[config.mk]
export PLATFORM = ihp-sg13g2
export DESIGN_NAME = top_seven_seg_driver_flat
export DESIGN_NICKNAME = d
export VERILOG_FILES = /design/src/rtl/top_seven_seg_driver_pkg.sv /design/src/rtl/top_seven_seg_driver_if.sv /design/src/rtl/top_seven_seg_driver_hex7seg_decoder.sv /design/src/rtl/top_seven_seg_driver.sv /design/src/flat_wrapper.sv
export SDC_FILE = /design/constraint.sdc
export NUM_CORES = 1
export LEC_CHECK = 0
export ABC_AREA = 1
export BUFFER_PORTS_ARGS = -buffer_cell sg13g2_buf_2
export CORE_MARGIN = 20
export CORE_UTILIZATION = 56
export CTS_CLUSTER_DIAMETER = 150
export DETAILED_ROUTE_END_ITERATION = 8
export PLACE_DENSITY = 0.9
export SLEW_MARGIN = 20
export SYNTH_ARGS = -nofsm -noshare
export SYNTH_HDL_FRONTEND = slang
export SYNTH_SLANG_ARGS = --single-unit
[constraint.sdc]
create_clock -name clk -period 2.94 [get_ports clk]
set_input_delay 0 -clock clk [delete_from_list [all_inputs] [get_ports clk]]
set_output_delay 0 -clock clk [all_outputs]
set_load 0.005 [all_outputs]
[src/rtl/top_seven_seg_driver_pkg.sv]
// Shared constants for the 4-digit seven-segment driver: segment table,
// digit count and segment bit positions.
package top_seven_seg_driver_pkg;

    localparam int DIGITS = 4;

    // Segment bit positions within digit_out (active-high).
    localparam int SEG_A  = 0;
    localparam int SEG_B  = 1;
    localparam int SEG_C  = 2;
    localparam int SEG_D  = 3;
    localparam int SEG_E  = 4;
    localparam int SEG_F  = 5;
    localparam int SEG_G  = 6;
    localparam int SEG_DP = 7;

    typedef logic [1:0] digit_idx_t;
    typedef logic [3:0] nibble_t;
    typedef logic [6:0] seg_t;

    // g..a patterns for hex digits 0-F.
    localparam seg_t SEG_0 = 7'h3F;
    localparam seg_t SEG_1 = 7'h06;
    localparam seg_t SEG_2 = 7'h5B;
    localparam seg_t SEG_3 = 7'h4F;
    localparam seg_t SEG_4 = 7'h66;
    localparam seg_t SEG_5 = 7'h6D;
    localparam seg_t SEG_6 = 7'h7D;
    localparam seg_t SEG_7 = 7'h07;
    localparam seg_t SEG_8 = 7'h7F;
    localparam seg_t SEG_9 = 7'h6F;
    localparam seg_t SEG_A_HEX = 7'h77;
    localparam seg_t SEG_B_HEX = 7'h7C;
    localparam seg_t SEG_C_HEX = 7'h39;
    localparam seg_t SEG_D_HEX = 7'h5E;
    localparam seg_t SEG_E_HEX = 7'h79;
    localparam seg_t SEG_F_HEX = 7'h71;

    function automatic logic [DIGITS-1:0] digit_onehot(input digit_idx_t idx);
        return 4'b0001 << idx;
    endfunction

endpackage

[src/rtl/top_seven_seg_driver_if.sv]
// Display-side bundle: nibbles and dp flags in, digit enables and segments out,
// plus the live scan index for observation.
interface top_seven_seg_driver_if;
    import top_seven_seg_driver_pkg::*;

    nibble_t               hex_0_in;
    nibble_t               hex_1_in;
    nibble_t               hex_2_in;
    nibble_t               hex_3_in;
    logic [DIGITS-1:0]     dp_in;
    logic [DIGITS-1:0]     en_disp;
    logic [7:0]            digit_out;
    digit_idx_t            dbg_scan_idx;

    // No handshake: nibbles and dp flags are sampled live every clock, and the
    // outputs are free-running registered values with no valid/ready qualifier.
    modport master (
        output hex_0_in, hex_1_in, hex_2_in, hex_3_in, dp_in,
        input  en_disp, digit_out, dbg_scan_idx
    );

    modport slave (
        input  hex_0_in, hex_1_in, hex_2_in, hex_3_in, dp_in,
        output en_disp, digit_out, dbg_scan_idx
    );

endinterface

[src/rtl/top_seven_seg_driver_hex7seg_decoder.sv]
// Purely combinational 4-bit hex nibble to g..a seven-segment pattern decoder.
module hex7seg_decoder
    import top_seven_seg_driver_pkg::*;
(
    input  nibble_t hex_i,
    output seg_t    seg_o
);

    always_comb begin
        seg_o = SEG_0;
        case (hex_i)
            4'h0:    seg_o = SEG_0;
            4'h1:    seg_o = SEG_1;
            4'h2:    seg_o = SEG_2;
            4'h3:    seg_o = SEG_3;
            4'h4:    seg_o = SEG_4;
            4'h5:    seg_o = SEG_5;
            4'h6:    seg_o = SEG_6;
            4'h7:    seg_o = SEG_7;
            4'h8:    seg_o = SEG_8;
            4'h9:    seg_o = SEG_9;
            4'hA:    seg_o = SEG_A_HEX;
            4'hB:    seg_o = SEG_B_HEX;
            4'hC:    seg_o = SEG_C_HEX;
            4'hD:    seg_o = SEG_D_HEX;
            4'hE:    seg_o = SEG_E_HEX;
            4'hF:    seg_o = SEG_F_HEX;
            default: seg_o = SEG_0;
        endcase
    end

endmodule

[src/rtl/top_seven_seg_driver.sv]
// Time-multiplexed 4-digit seven-segment driver with registered outputs.
// Optional leading-zero blanking is enabled by defining LEADING_ZERO_BLANK_EN.
module top_seven_seg_driver
    import top_seven_seg_driver_pkg::*;
#(
    parameter int PRESCALER_BITS = 16
) (
    input  logic                    clk,
    input  logic                    rst,
    top_seven_seg_driver_if.slave   disp
);

    logic [PRESCALER_BITS-1:0] counter_q, counter_d;
    logic [DIGITS-1:0]         en_disp_q, en_disp_d;
    logic [7:0]                digit_out_q, digit_out_d;

    digit_idx_t        idx;
    nibble_t           hex_sel;
    logic              dp_sel;
    seg_t              seg_raw;
    seg_t              seg_shown;
    logic [DIGITS-1:0] blank;

    // The top two counter bits select the digit, so each slot is a quarter scan.
    assign idx = counter_q[PRESCALER_BITS-1 -: 2];

    always_comb begin
        hex_sel = disp.hex_0_in;
        case (idx)
            2'd0:    hex_sel = disp.hex_0_in;
            2'd1:    hex_sel = disp.hex_1_in;
            2'd2:    hex_sel = disp.hex_2_in;
            2'd3:    hex_sel = disp.hex_3_in;
            default: hex_sel = disp.hex_0_in;
        endcase
    end

    assign dp_sel = disp.dp_in[idx];

    hex7seg_decoder u_decoder (
        .hex_i (hex_sel),
        .seg_o (seg_raw)
    );

`ifdef LEADING_ZERO_BLANK_EN
    // A digit is blank only if it and every digit to its left are zero;
    // digit 0 always shows so a zero value still displays "0".
    always_comb begin
        blank    = '0;
        blank[3] = (disp.hex_3_in == 4'h0);
        blank[2] = blank[3] && (disp.hex_2_in == 4'h0);
        blank[1] = blank[2] && (disp.hex_1_in == 4'h0);
    end
`else
    assign blank = '0;
`endif

    assign seg_shown = blank[idx] ? '0 : seg_raw;

    always_comb begin
        counter_d   = counter_q + {{(PRESCALER_BITS-1){1'b0}}, 1'b1};
        en_disp_d   = digit_onehot(idx);
        digit_out_d = {dp_sel, seg_shown};
    end

    always_ff @(posedge clk or negedge rst) begin
        if (!rst) begin
            counter_q   <= '0;
            en_disp_q   <= '0;
            digit_out_q <= '0;
        end else begin
            counter_q   <= counter_d;
            en_disp_q   <= en_disp_d;
            digit_out_q <= digit_out_d;
        end
    end

    assign disp.en_disp      = en_disp_q;
    assign disp.digit_out    = digit_out_q;
    assign disp.dbg_scan_idx = idx;

endmodule

[src/flat_wrapper.sv]
// flat-port wrapper written by rule: the top's interface ports become plain ports
module top_seven_seg_driver_flat import top_seven_seg_driver_pkg::*;
#(
    parameter int PRESCALER_BITS = 16
)
  (clk, rst, disp_hex_0_in, disp_hex_1_in, disp_hex_2_in, disp_hex_3_in, disp_dp_in, disp_en_disp, disp_digit_out, disp_dbg_scan_idx);
  top_seven_seg_driver_if disp_i ();
  input  logic clk;
  input  logic rst;
  input wire logic [$bits(disp_i.hex_0_in)-1:0] disp_hex_0_in;
  input wire logic [$bits(disp_i.hex_1_in)-1:0] disp_hex_1_in;
  input wire logic [$bits(disp_i.hex_2_in)-1:0] disp_hex_2_in;
  input wire logic [$bits(disp_i.hex_3_in)-1:0] disp_hex_3_in;
  input wire logic [$bits(disp_i.dp_in)-1:0] disp_dp_in;
  output wire logic [$bits(disp_i.en_disp)-1:0] disp_en_disp;
  output wire logic [$bits(disp_i.digit_out)-1:0] disp_digit_out;
  output wire logic [$bits(disp_i.dbg_scan_idx)-1:0] disp_dbg_scan_idx;
  assign disp_i.hex_0_in = disp_hex_0_in;
  assign disp_i.hex_1_in = disp_hex_1_in;
  assign disp_i.hex_2_in = disp_hex_2_in;
  assign disp_i.hex_3_in = disp_hex_3_in;
  assign disp_i.dp_in = disp_dp_in;
  assign disp_en_disp = disp_i.en_disp;
  assign disp_digit_out = disp_i.digit_out;
  assign disp_dbg_scan_idx = disp_i.dbg_scan_idx;
  top_seven_seg_driver #(.PRESCALER_BITS(PRESCALER_BITS)) u_core (.clk(clk), .rst(rst), .disp(disp_i));
endmodule
==> flow_summary.json, run 1 <==
{
  "status": "completed",
  "path_clk_slew_ns": 0.07,
  "r2r_start": "u_core.counter_q[0]$_DFF_PN0_",
  "postSynthCellCount": 132,
  "ys.warnings.count": 2,
  "pin_count": 36,
  "via_per_inst": 5.800,
  "cp.arrival_ns": 1.72,
  "synth-xor-area-share_pct": 5.733,
  "drv_cap": 0,
  "cp_max_fo": 5,
  "syn2layout_area_growth_pct": 17.28,
  "synth_compound_area_share_pct": 10.10,
  "power.switching_w": 0.00009047,
  "finalSetupTns_ns": 0,
  "power_w": 0.0006505,
  "nWellTaps": 0,
  "fin_crit_sh_pct": 55.40,
  "numCtsBuffers": 5,
  "start_kind": "register",
  "p_seq_share_pct": 78.2,
  "timing.final.ws_setup_ns": 1.311,
  "yosys.area_share.simple_pct": 18.79,
  "cts_tree": "built",
  "swShare_pct": 13.91,
  "grt_overflow": 0,
  "slew_headroom_pct": 90.70,
  "globalplace.congestion": 0.6030,
  "fp.dieH_um": 103.8,
  "hold_start": "disp_dp_in[2]",
  "syn_area_per_cell_sq_um": 17.26,
  "clock.fmax_mhz": 614.0,
  "postRouteAntennaNets": 0,
  "routed_wl_mm": 4.021,
  "clk_path_buf_depth": 2,
  "synthMuxAreaShare_pct": 0,
  "dr_total_vias": 1015,
  "antenna_cells": 0,
  "synth_area_sq_mm": 0.002279,
  "grt_pass1_wl_mm": 6.364,
  "h-tree-depth": 2,
  "clock-root-buffer": "buf_2",
  "fp-row-count": 16,
  "routedWlPerCell_um": 22.98,
  "p_leak_nw": 89.78,
  "dr.first_iter.drc_count": 30,
  "rsz0062_at_grt": "no",
  "grt_max_degree": 9,
  "p_comb_share_pct": 6.0,
  "stdcell_area_sq_mm": 0.002673,
  "critPathCaptureType": "register",
  "worstMarginPinSlew_ns": 0.2331,
  "design.die.area_sq_mm": 0.01077,
  "critical_path_class": "reg2reg",
  "hold_path.class": "in2reg",
  "drv_fanout": 0,
  "io_buffers": 35,
  "hpwl_mm": 3.355,
  "skew_ns": 0.003158,
  "holdWs_ns": 0.01046,
  "post-route-drc-count": 0,
  "grt_pass1_vias": 997,
  "hold_viol_final": 0,
  "core_area_sq_mm": 0.003832,
  "yosysSeqAreaShare_pct": 60.20,
  "synth_nets": 154,
  "p_per_area_mw_per_mm2": 243.4,
  "numClockSinks": 28,
  "slew_violations": 0,
  "nets": 199,
  "crit_start": "u_core.counter_q[0]$_DFF_PN0_",
  "firstDrtPassIters": 4,
  "p_int_w": 0.0005599,
  "fillers": 171,
  "die_w_um": 103.8,
  "place_area_sq_mm": 0.002611,
  "clock_latency_ns": 0.19,
  "pre_cts_ws_ns": 1.313,
  "ys_ff_latch": 28,
  "synth_comb_area_leader": "simple AND/OR/NAND/NOR gates",
  "setup_violations": 0,
  "post-route-min-period_ns": 1.629,
  "grt_usage_pct": 5.493,
  "drive_gt1_share_pct": 25.14,
  "ys_types": 17,
  "start_util_pct": 59.47,
  "clock_power_share_pct": 15.8,
  "ir_worst_vdd_v": 0.002166,
  "worstPathRequired_ns": 3.03,
  "antenna_found_initial": 0,
  "cts-resized-gates": 0
}
[power groups by stage]
stage / combinational, W / clock (W) / sequential [W]
floorplan: 0.0000127 / 0 / 0.000519
global placement: 0.0000368 / 0 / 0.000518
detailed placement: 0.0000383 / 0 / 0.000519
CTS: 0.0000392 / 0.000104 / 0.000509
global route: 0.0000433 / 0.000117 / 0.000508
finish: 0.0000390 / 0.000103 / 0.000509
[placed cells by master, fill, tap and decap left out, types with 4 or more instances in the layout]
cell / n
a21oi_1: 6
a22oi_1: 8
buf_1: 4
buf_2: 40
dfrbpq_1: 28
inv_1: 19
nand2_1: 19
nand3_1: 6
nor2_1: 15
nor2b_1: 4
o21ai_1: 7
xnor2_1: 6
[metal layers]
layer / share of wire, % / global-route usage (%) / routed length, um
Metal4: 3.7 / 0 / 150
Metal2: 54 / 14.71 / 2173
Metal3: 42 / 8.142 / 1696
Metal5: 0 / 0 / 0
[cell type report]
| cell class | count | area (sq um) | share of cell area [%] |
|---|---|---|---|
| sequential | 28 | 1372 | 51.32 |
| inverter | 19 | 103.4 | 3.870 |
| timing repair buffer | 40 | 362.9 | 13.58 |
| multi-input combinational | 83 | 789.3 | 29.53 |
| clock buffer | 5 | 45.36 | 1.697 |
[flip-flops by register name, indices dropped and copies added, names as in the netlist]
register / count
u_core.disp.digit_out: 8
u_core.counter_q: 16
u_core.disp.en_disp: 4
[critical path: stages (launching register included)]
cell	delay, ns
dfrbpq_1	0.23
nand2_2	0.09
nor3_2	0.16
nand4_1	0.24
nor3_2	0.20
nand4_1	0.24
nor2_1	0.14
nand3_1	0.13
nand2_1	0.05
nand2_1	0.05
[through the flow]
| step | instances | utilization (%) |
|---|---|---|
| after global routing | 175 | 69.74 |
| after CTS | 175 | 69.74 |
| after detailed placement | 169 | 68.13 |
| final | 175 | 69.74 |
| after global placement | 169 | 68.13 |
| after floorplan | 132 | - |
[logic make-up after synthesis]
family          Yosys count
buf+inv                  21
compound gates           23
xor+xnor                  9
flops                    28
simple gates             51
[Yosys cell counts]
cell type	instances	area, sq um
a21o_1	2	25.40
inv_1	19	103.4
nor2b_1	4	36.29
xor2_1	3	43.55
a21oi_1	6	54.43
xnor2_1	6	87.09
nand2_1	19	137.9
o21ai_1	7	63.50
nand4_1	2	21.77
buf_1	2	14.52
nand3_1	6	54.43
nor3_2	3	48.99
nor2_1	15	108.9
nand2_2	1	10.89
a22oi_1	8	86.79
dfrbpq_1	28	1372
and2_1	1	9.072
[final timing paths]
check / cells past startpoint / slack, ns / end
max in group asynchronous: 2 / 2.63 / u_core.counter_q[15]$_DFF_PN0_
worst min-delay path: 3 / 0.01 / u_core.disp.digit_out[7]$_DFF_PN0_
worst max-delay path: 9 / 1.31 / u_core.counter_q[15]$_DFF_PN0_
min in group asynchronous: 1 / 0.04 / u_core.counter_q[0]$_DFF_PN0_
worst max register to register: 9 / 1.31 / u_core.counter_q[15]$_DFF_PN0_
worst min register to register: 1 / 0.29 / u_core.counter_q[12]$_DFF_PN0_
[timing repair]
item / 4_1_cts / 5_1_grt
setup buffers: 0 / 0
hold buffers: 1 / 0
endpoints found under the hold margin: 1 / 0
Power figures use the tool's default switching activity.
==> inputs of run 2 (changes only) <==
--- a/config.mk
+++ b/config.mk
@@ -8,10 +8,10 @@
 export ABC_AREA = 1
 export BUFFER_PORTS_ARGS = -buffer_cell sg13g2_buf_2
 export CORE_MARGIN = 20
-export CORE_UTILIZATION = 56
+export CORE_UTILIZATION = 47
 export CTS_CLUSTER_DIAMETER = 150
 export DETAILED_ROUTE_END_ITERATION = 8
-export PLACE_DENSITY = 0.9
+export PLACE_DENSITY = 0.81
 export SLEW_MARGIN = 20
 export SYNTH_ARGS = -nofsm -noshare
 export SYNTH_HDL_FRONTEND = slang
==> constraint.sdc (replaced) <==
create_clock -name clk -period 1.3 [get_ports clk]
set_input_delay 0 -clock clk [delete_from_list [all_inputs] [get_ports clk]]
set_output_delay 0 -clock clk [all_outputs]
set_load 0.005 [all_outputs]
==> flow_summary.json, run 2 (synthesis results as in run 1) <==
{
  "antenna_found_initial": 0,
  "design.die.area_sq_mm": 0.01202,
  "layout_commonest_cell": "buf_2",
  "path_clk_slew_ns": 0.08,
  "p_per_area_mw_per_mm2": 521.5,
  "grt_pass1_vias": 1101,
  "layout_common_cells": "buf_2 (43), buf_1 (25), dfrbpq_1 (24)",
  "antenna_cells": 0,
  "drv_fanout": 0,
  "ir_worst_vdd_v": 0.002871,
  "core_area_sq_mm": 0.004442,
  "slew_headroom_pct": 91.81,
  "clock-root-buffer": "buf_2",
  "numClockSinks": 28,
  "cts_tree": "built",
  "nets": 221,
  "post-route-min-period_ns": 1.275,
  "start_kind": "register",
  "path_cells": "nand2_2 -> nor3_2 -> nand4_1 -> nor3_2 -> nand4_1 -> buf_2 -> nor3_2 -> nand3_1 -> nand2_1",
  "fp.dieH_um": 109.6,
  "cp.arrival_ns": 1.37,
  "cpMostUsedCell": "nor3_2",
  "drv_cap": 0,
  "critPathMaxStageDelay_ns": 0.21,
  "setup_violations": 0,
  "numCtsBuffers": 5,
  "post-route-drc-count": 0,
  "status": "completed",
  "top_register": "u_core.counter_q",
  "grt_overflow": 0,
  "start_util_pct": 51.31,
  "clock_latency_ns": 0.21,
  "firstDrtPassIters": 4,
  "critical_path_class": "reg2reg",
  "skew_ns": 0.008671,
  "fin_crit_sh_pct": 98.09,
  "dp_cells": 177,
  "dr.first_iter.drc_count": 67,
  "drive_gt1_share_pct": 32.00,
  "grt_max_degree": 9,
  "rsz0062_at_grt": "yes",
  "pin_count": 36,
  "fin_cells": 200,
  "hold_viol_final": 0,
  "globalplace.congestion": 0.5879,
  "syn2layout_area_growth_pct": 28.26,
  "hpwl_mm": 3.717,
  "clock.fmax_mhz": 784.2,
  "grt_pass1_wl_mm": 7.257,
  "worstMarginPinSlew_ns": 0.2054,
  "nWellTaps": 0,
  "worstPathRequired_ns": 1.39,
  "cp_slowest_cell": "dfrbpq_1",
  "critPathCaptureType": "register",
  "clk_path_buf_depth": 2,
  "routed_wl_mm": 4.822,
  "slew_violations": 0,
  "die_w_um": 109.6,
  "path_buf_inv": 1,
  "h-tree-depth": 2,
  "hold_path.class": "in2async",
  "postRouteAntennaNets": 0,
  "dr_total_vias": 1153,
  "grt_usage_pct": 5.477,
  "cp_max_fo": 3,
  "largest_reg_flops": 16,
  "p_leak_nw": 112.6,
  "fin_util_pct": 65.81,
  "fp-row-count": 17,
  "via_per_inst": 5.765,
  "crit_family": "simple AND/OR/NAND/NOR gates",
  "routedWlPerCell_um": 24.11,
  "io_buffers": 35,
  "holdWs_ns": 0.008020
}
[run 2: cell types whose count changed in the layout (fill, tap and decap cells not counted), sizes merged]
cell	previous run	this run
dlygate4sd3	1	2
buf	44	68
[run 2: final timing paths]
check                                               from                            endpoint  slack, ns  depth (start not counted)
max reg2reg                u_core.counter_q[1]$_DFF_PN0_      u_core.counter_q[15]$_DFF_PN0_       0.02                          9
min in group clk                           disp_dp_in[1]  u_core.disp.digit_out[7]$_DFF_PN0_       0.01                          3
max                        u_core.counter_q[1]$_DFF_PN0_      u_core.counter_q[15]$_DFF_PN0_       0.02                          9
min                                                  rst    u_core.disp.en_disp[1]$_DFF_PN0_      0.008                          1
max in group asynchronous                            rst  u_core.disp.digit_out[4]$_DFF_PN0_       1.00                          2
min reg2reg                u_core.counter_q[7]$_DFF_PN0_       u_core.counter_q[7]$_DFF_PN0_       0.29                          1
[run 2: what timing repair did]
action,CTS,global route
setup buffers,4,9
setup endpoints to repair,6,9
hold endpoints to repair,0,1
resized for setup,4,15
hold buffers,0,2
pin swaps,2,10
cloned,0,0
[run 2: worst reg2reg max path, stage delays in order (launching register included)]
cell	delay (ns)
dfrbpq_1	0.21
nand2_2	0.06
nor3_2	0.11
nand4_1	0.16
nor3_2	0.13
nand4_1	0.10
buf_2	0.12
nor3_2	0.14
nand3_1	0.10
nand2_1	0.04
[run 2: power by group]
group,total (W),switching (W),internal (W)
sequential,0.00115,0.00000302,0.00115
clock,0.000271,0.000168,0.000103
combinational,0.000103,0.0000555,0.0000470
[run 2: area by class of cell]
| type | instances | area (sq um) |
|---|---|---|
| fillers | 214 | 1519 |
| flip-flops and latches | 28 | 1379 |
| multi-input cells | 83 | 834.6 |
| repair buffers | 62 | 537.1 |
| inverters | 19 | 105.2 |
| clock buffers | 8 | 67.13 |
[run 2: through the flow]
| step | setup TNS (ns) | worst slack, ns | instance area (sq um) | power (W) |
|---|---|---|---|---|
| floorplan | -0.09892 | -0.05511 | 2281 | 0.001204 |
| global placement | 0 | 0.01343 | 2671 | 0.001257 |
| detailed placement | -0.2686 | -0.1059 | 2671 | 0.001263 |
| CTS | 0 | 0.003227 | 2780 | 0.001521 |
| global route | -0.2923 | -0.09635 | 2923 | 0.001570 |
| finish | 0 | 0.02480 | 2923 | 0.001524 |
[run 2: layer usage]
layer,wire (um),share of wire [%],GRT usage (%)
Metal2,2657,55,14.49
Metal4,264,5.5,0.4344
Metal5,0,0,0
Metal3,1900,39,7.891
==> inputs of run 3 (changes only) <==
--- a/config.mk
+++ b/config.mk
@@ -8,11 +8,12 @@
 export ABC_AREA = 1
 export BUFFER_PORTS_ARGS = -buffer_cell sg13g2_buf_2
 export CORE_MARGIN = 20
-export CORE_UTILIZATION = 47
+export CORE_UTILIZATION = 56
 export CTS_CLUSTER_DIAMETER = 150
 export DETAILED_ROUTE_END_ITERATION = 8
-export PLACE_DENSITY = 0.81
+export PLACE_DENSITY = 0.89
 export SLEW_MARGIN = 20
 export SYNTH_ARGS = -nofsm -noshare
 export SYNTH_HDL_FRONTEND = slang
+export SYNTH_HIERARCHICAL = 1
 export SYNTH_SLANG_ARGS = --single-unit
==> constraint.sdc (replaced) <==
create_clock -name clk -period 1.62 [get_ports clk]
set_input_delay 0 -clock clk [delete_from_list [all_inputs] [get_ports clk]]
set_output_delay 0 -clock clk [all_outputs]
set_load 0.005 [all_outputs]
==> flow_summary.json, run 3 <==
{
  "top_register": "u_core/counter_q",
  "fin_crit_sh_pct": 89.71,
  "postSynthCellCount": 139,
  "io_buffers": 35,
  "fillers": 165,
  "fp-row-count": 16,
  "h-tree-depth": 2,
  "grt_overflow": 0,
  "place_area_sq_mm": 0.002691,
  "p_leak_nw": 90.40,
  "fin_cells": 186,
  "synth_top_area_share_pct": 57.76,
  "fp.dieH_um": 105.1,
  "wl_metal4_um": 73,
  "status": "completed",
  "crit_family": "simple AND/OR/NAND/NOR gates",
  "setup_violations": 0,
  "critical_path_class": "reg2reg",
  "dr.first_iter.drc_count": 32,
  "hpwl_mm": 3.325,
  "slew_violations": 0,
  "antenna_found_initial": 0,
  "worstMarginPinSlew_ns": 0.3823,
  "critPathCaptureType": "register",
  "synth_most_common_cell": "nand2_1",
  "path_cells": "nand2_2 -> nor3_2 -> nand4_1 -> nor3_2 -> nand4_1 -> nor2_1 -> nand3_1 -> nand2_1 -> nand2_1",
  "numCtsBuffers": 5,
  "globalplace.congestion": 0.6211,
  "synth.top_cells.by_area": "dfrbpq_1 (58%), nand2_1 (11%), nand3_1 (5.0%), xnor2_1 (4.3%), inv_1 (3.0%)",
  "postRouteAntennaNets": 0,
  "design.die.area_sq_mm": 0.01105,
  "via_per_inst": 5.677,
  "pin_count": 36,
  "power_w": 0.001191,
  "antenna_cells": 0,
  "worstReg2RegEnd": "u_core/counter_q[15]$_DFF_PN0_",
  "post-route-min-period_ns": 1.453,
  "multiInputGateArea_sq_um": 861.8,
  "hold_path.class": "in2async",
  "rsz0062_at_grt": "no",
  "drive_gt1_share_pct": 25.81,
  "p_int_w": 0.001021,
  "cp.arrival_ns": 1.55,
  "die_w_um": 105.1,
  "cp_num_cells": 9,
  "routed_wl_mm": 4.205,
  "p_seq_share_pct": 77.6,
  "worstPathRequired_ns": 1.71,
  "cp_slowest_cell": "dfrbpq_1",
  "cts_tree": "built",
  "numClockSinks": 28,
  "clock_latency_ns": 0.20,
  "grt_pass1_vias": 1058,
  "synth_largest_area_cell": "dfrbpq_1",
  "routedWlPerCell_um": 22.61,
  "clock.fmax_mhz": 688.1,
  "clock-root-buffer": "buf_2",
  "p_comb_share_pct": 6.7,
  "crit_start": "u_core/counter_q[0]$_DFF_PN0_",
  "layout_commonest_cell": "buf_2",
  "hold_viol_final": 0,
  "wl_metal2_mm": 2.330,
  "core_area_sq_mm": 0.003919,
  "synth_area_sq_mm": 0.002375,
  "path_clk_slew_ns": 0.08,
  "dp_cells": 177,
  "path_buf_inv": 0,
  "yosysSeqAreaShare_pct": 57.76,
  "grt_pass1_wl_mm": 6.660,
  "start_util_pct": 60.60,
  "cp_max_fo": 5,
  "wl_metal3_mm": 1.801,
  "largest_reg_flops": 16,
  "clock_power_share_pct": 15.7,
  "ff2ff_path_depth": 9,
  "slew_headroom_pct": 84.75,
  "clk_path_buf_depth": 2,
  "swShare_pct": 14.23,
  "power.switching_w": 0.0001694,
  "drv_fanout": 0,
  "layout_common_cells": "buf_2 (40), nand2_1 (35), dfrbpq_1 (28)",
  "finalSetupTns_ns": 0,
  "holdWs_ns": 0.03151,
  "dr_total_vias": 1056,
  "syn_area_per_cell_sq_um": 17.09,
  "drv_cap": 0,
  "p_per_area_mw_per_mm2": 427.7,
  "critPathMaxStageDelay_ns": 0.24,
  "r2r_setup_slack_ns": 0.17,
  "ys.warnings.count": 5,
  "synth_ff_type": "dfrbpq_1",
  "nWellTaps": 0,
  "ys_types": 21,
  "grt_usage_pct": 5.710,
  "firstDrtPassIters": 4,
  "ys_ff_latch": 28,
  "endpoint": "u_core/counter_q[15]$_DFF_PN0_",
  "start_kind": "register",
  "register_area_sq_mm": 0.001372,
  "post-route-drc-count": 0,
  "synth.top_cells.by_count": "nand2_1 (35), dfrbpq_1 (28), inv_1 (13), nand3_1 (13), xnor2_1 (7)",
  "r2r_start": "u_core/counter_q[0]$_DFF_PN0_",
  "grt_max_degree": 9,
  "nets": 210,
  "stdcell_area_sq_mm": 0.002783,
  "skew_ns": 0.008279,
  "ir_worst_vdd_v": 0.003048,
  "synth_nets": 161,
  "cts-resized-gates": 0,
  "syn2layout_area_growth_pct": 17.19
}
[run 3: per-layer routing]
layer	vias up	track usage (%)	share of wire, %
Metal1	565	-	-
Metal3	25	8.333	43
Metal5	-	0	0
Metal4	0	0	1.7
Metal2	466	15.49	55
[run 3: stage by stage]
stage,worst slack [ns],utilization [%]
detailed placement,0.1497,68.66
global route,0.03010,71.02
finish,0.1667,71.02
CTS,0.1359,70.65
floorplan,0.2578,-
global placement,0.2695,68.66
[run 3: how the worst min path moves through the flow]
stage | startpoint | endpoint | slack [ns]
after global routing | rst | u_core/counter_q[2]$_DFF_PN0_ | 0.01
after floorplan | rst | u_core/counter_q[0]$_DFF_PN0_ | 0.1
after global placement | disp_dp_in[2] | u_core/disp.digit_out[7]$_DFF_PN0_ | 0.20
after detailed placement | disp_dp_in[2] | u_core/disp.digit_out[7]$_DFF_PN0_ | 0.20
after CTS | rst | u_core/counter_q[2]$_DFF_PN0_ | 0.03
final | rst | u_core/counter_q[2]$_DFF_PN0_ | 0.03
[run 3: kinds of logic (layout without fill, tap and decap cells)]
kind of cell,after synthesis,count (layout),share of synthesized area [%]
DFF,28,28,57.76
AOI/OAI and AO/OA,14,14,5.797
and+or+nand+nor,67,67,23.76
buffers and inverters,19,66,5.959
xor gates and xnor gates,11,11,6.723
[run 3: power by group through the flow]
stage	Clock, W	Combinational (W)	Sequential, W
5_1_grt	0.000217	0.0000880	0.000921
6_report	0.000187	0.0000798	0.000924
4_1_cts	0.000193	0.0000800	0.000923
3_3_place_gp	0	0.0000739	0.000941
2_1_floorplan	0	0.0000328	0.000942
3_5_place_dp	0	0.0000770	0.000941
[run 3: worst reg2reg max path, stage delays in order, from the launching register on]
cell and delay (ns):
dfrbpq_1 0.24, nand2_2 0.09, nor3_2 0.16, nand4_1 0.23, nor3_2 0.11, nand4_1 0.20
nor2_1 0.13, nand3_1 0.10, nand2_1 0.05, nand2_1 0.05
[run 3: final cells by class]
| class | instances | area share (%) |
|---|---|---|
| Sequential cell | 28 | 49.28 |
| Multi-Input combinational cell | 92 | 30.96 |
| Timing Repair Buffer | 46 | 14.93 |
| Inverter | 15 | 3.194 |
| Clock buffer | 5 | 1.630 |
[run 3: what timing repair did]
| action | CTS | global route |
|---|---|---|
| setup buffers | 0 | 2 |
| hold buffers | 2 | 0 |
| endpoints found under the setup margin | 0 | 1 |
| endpoints found under the hold margin | 1 | 0 |
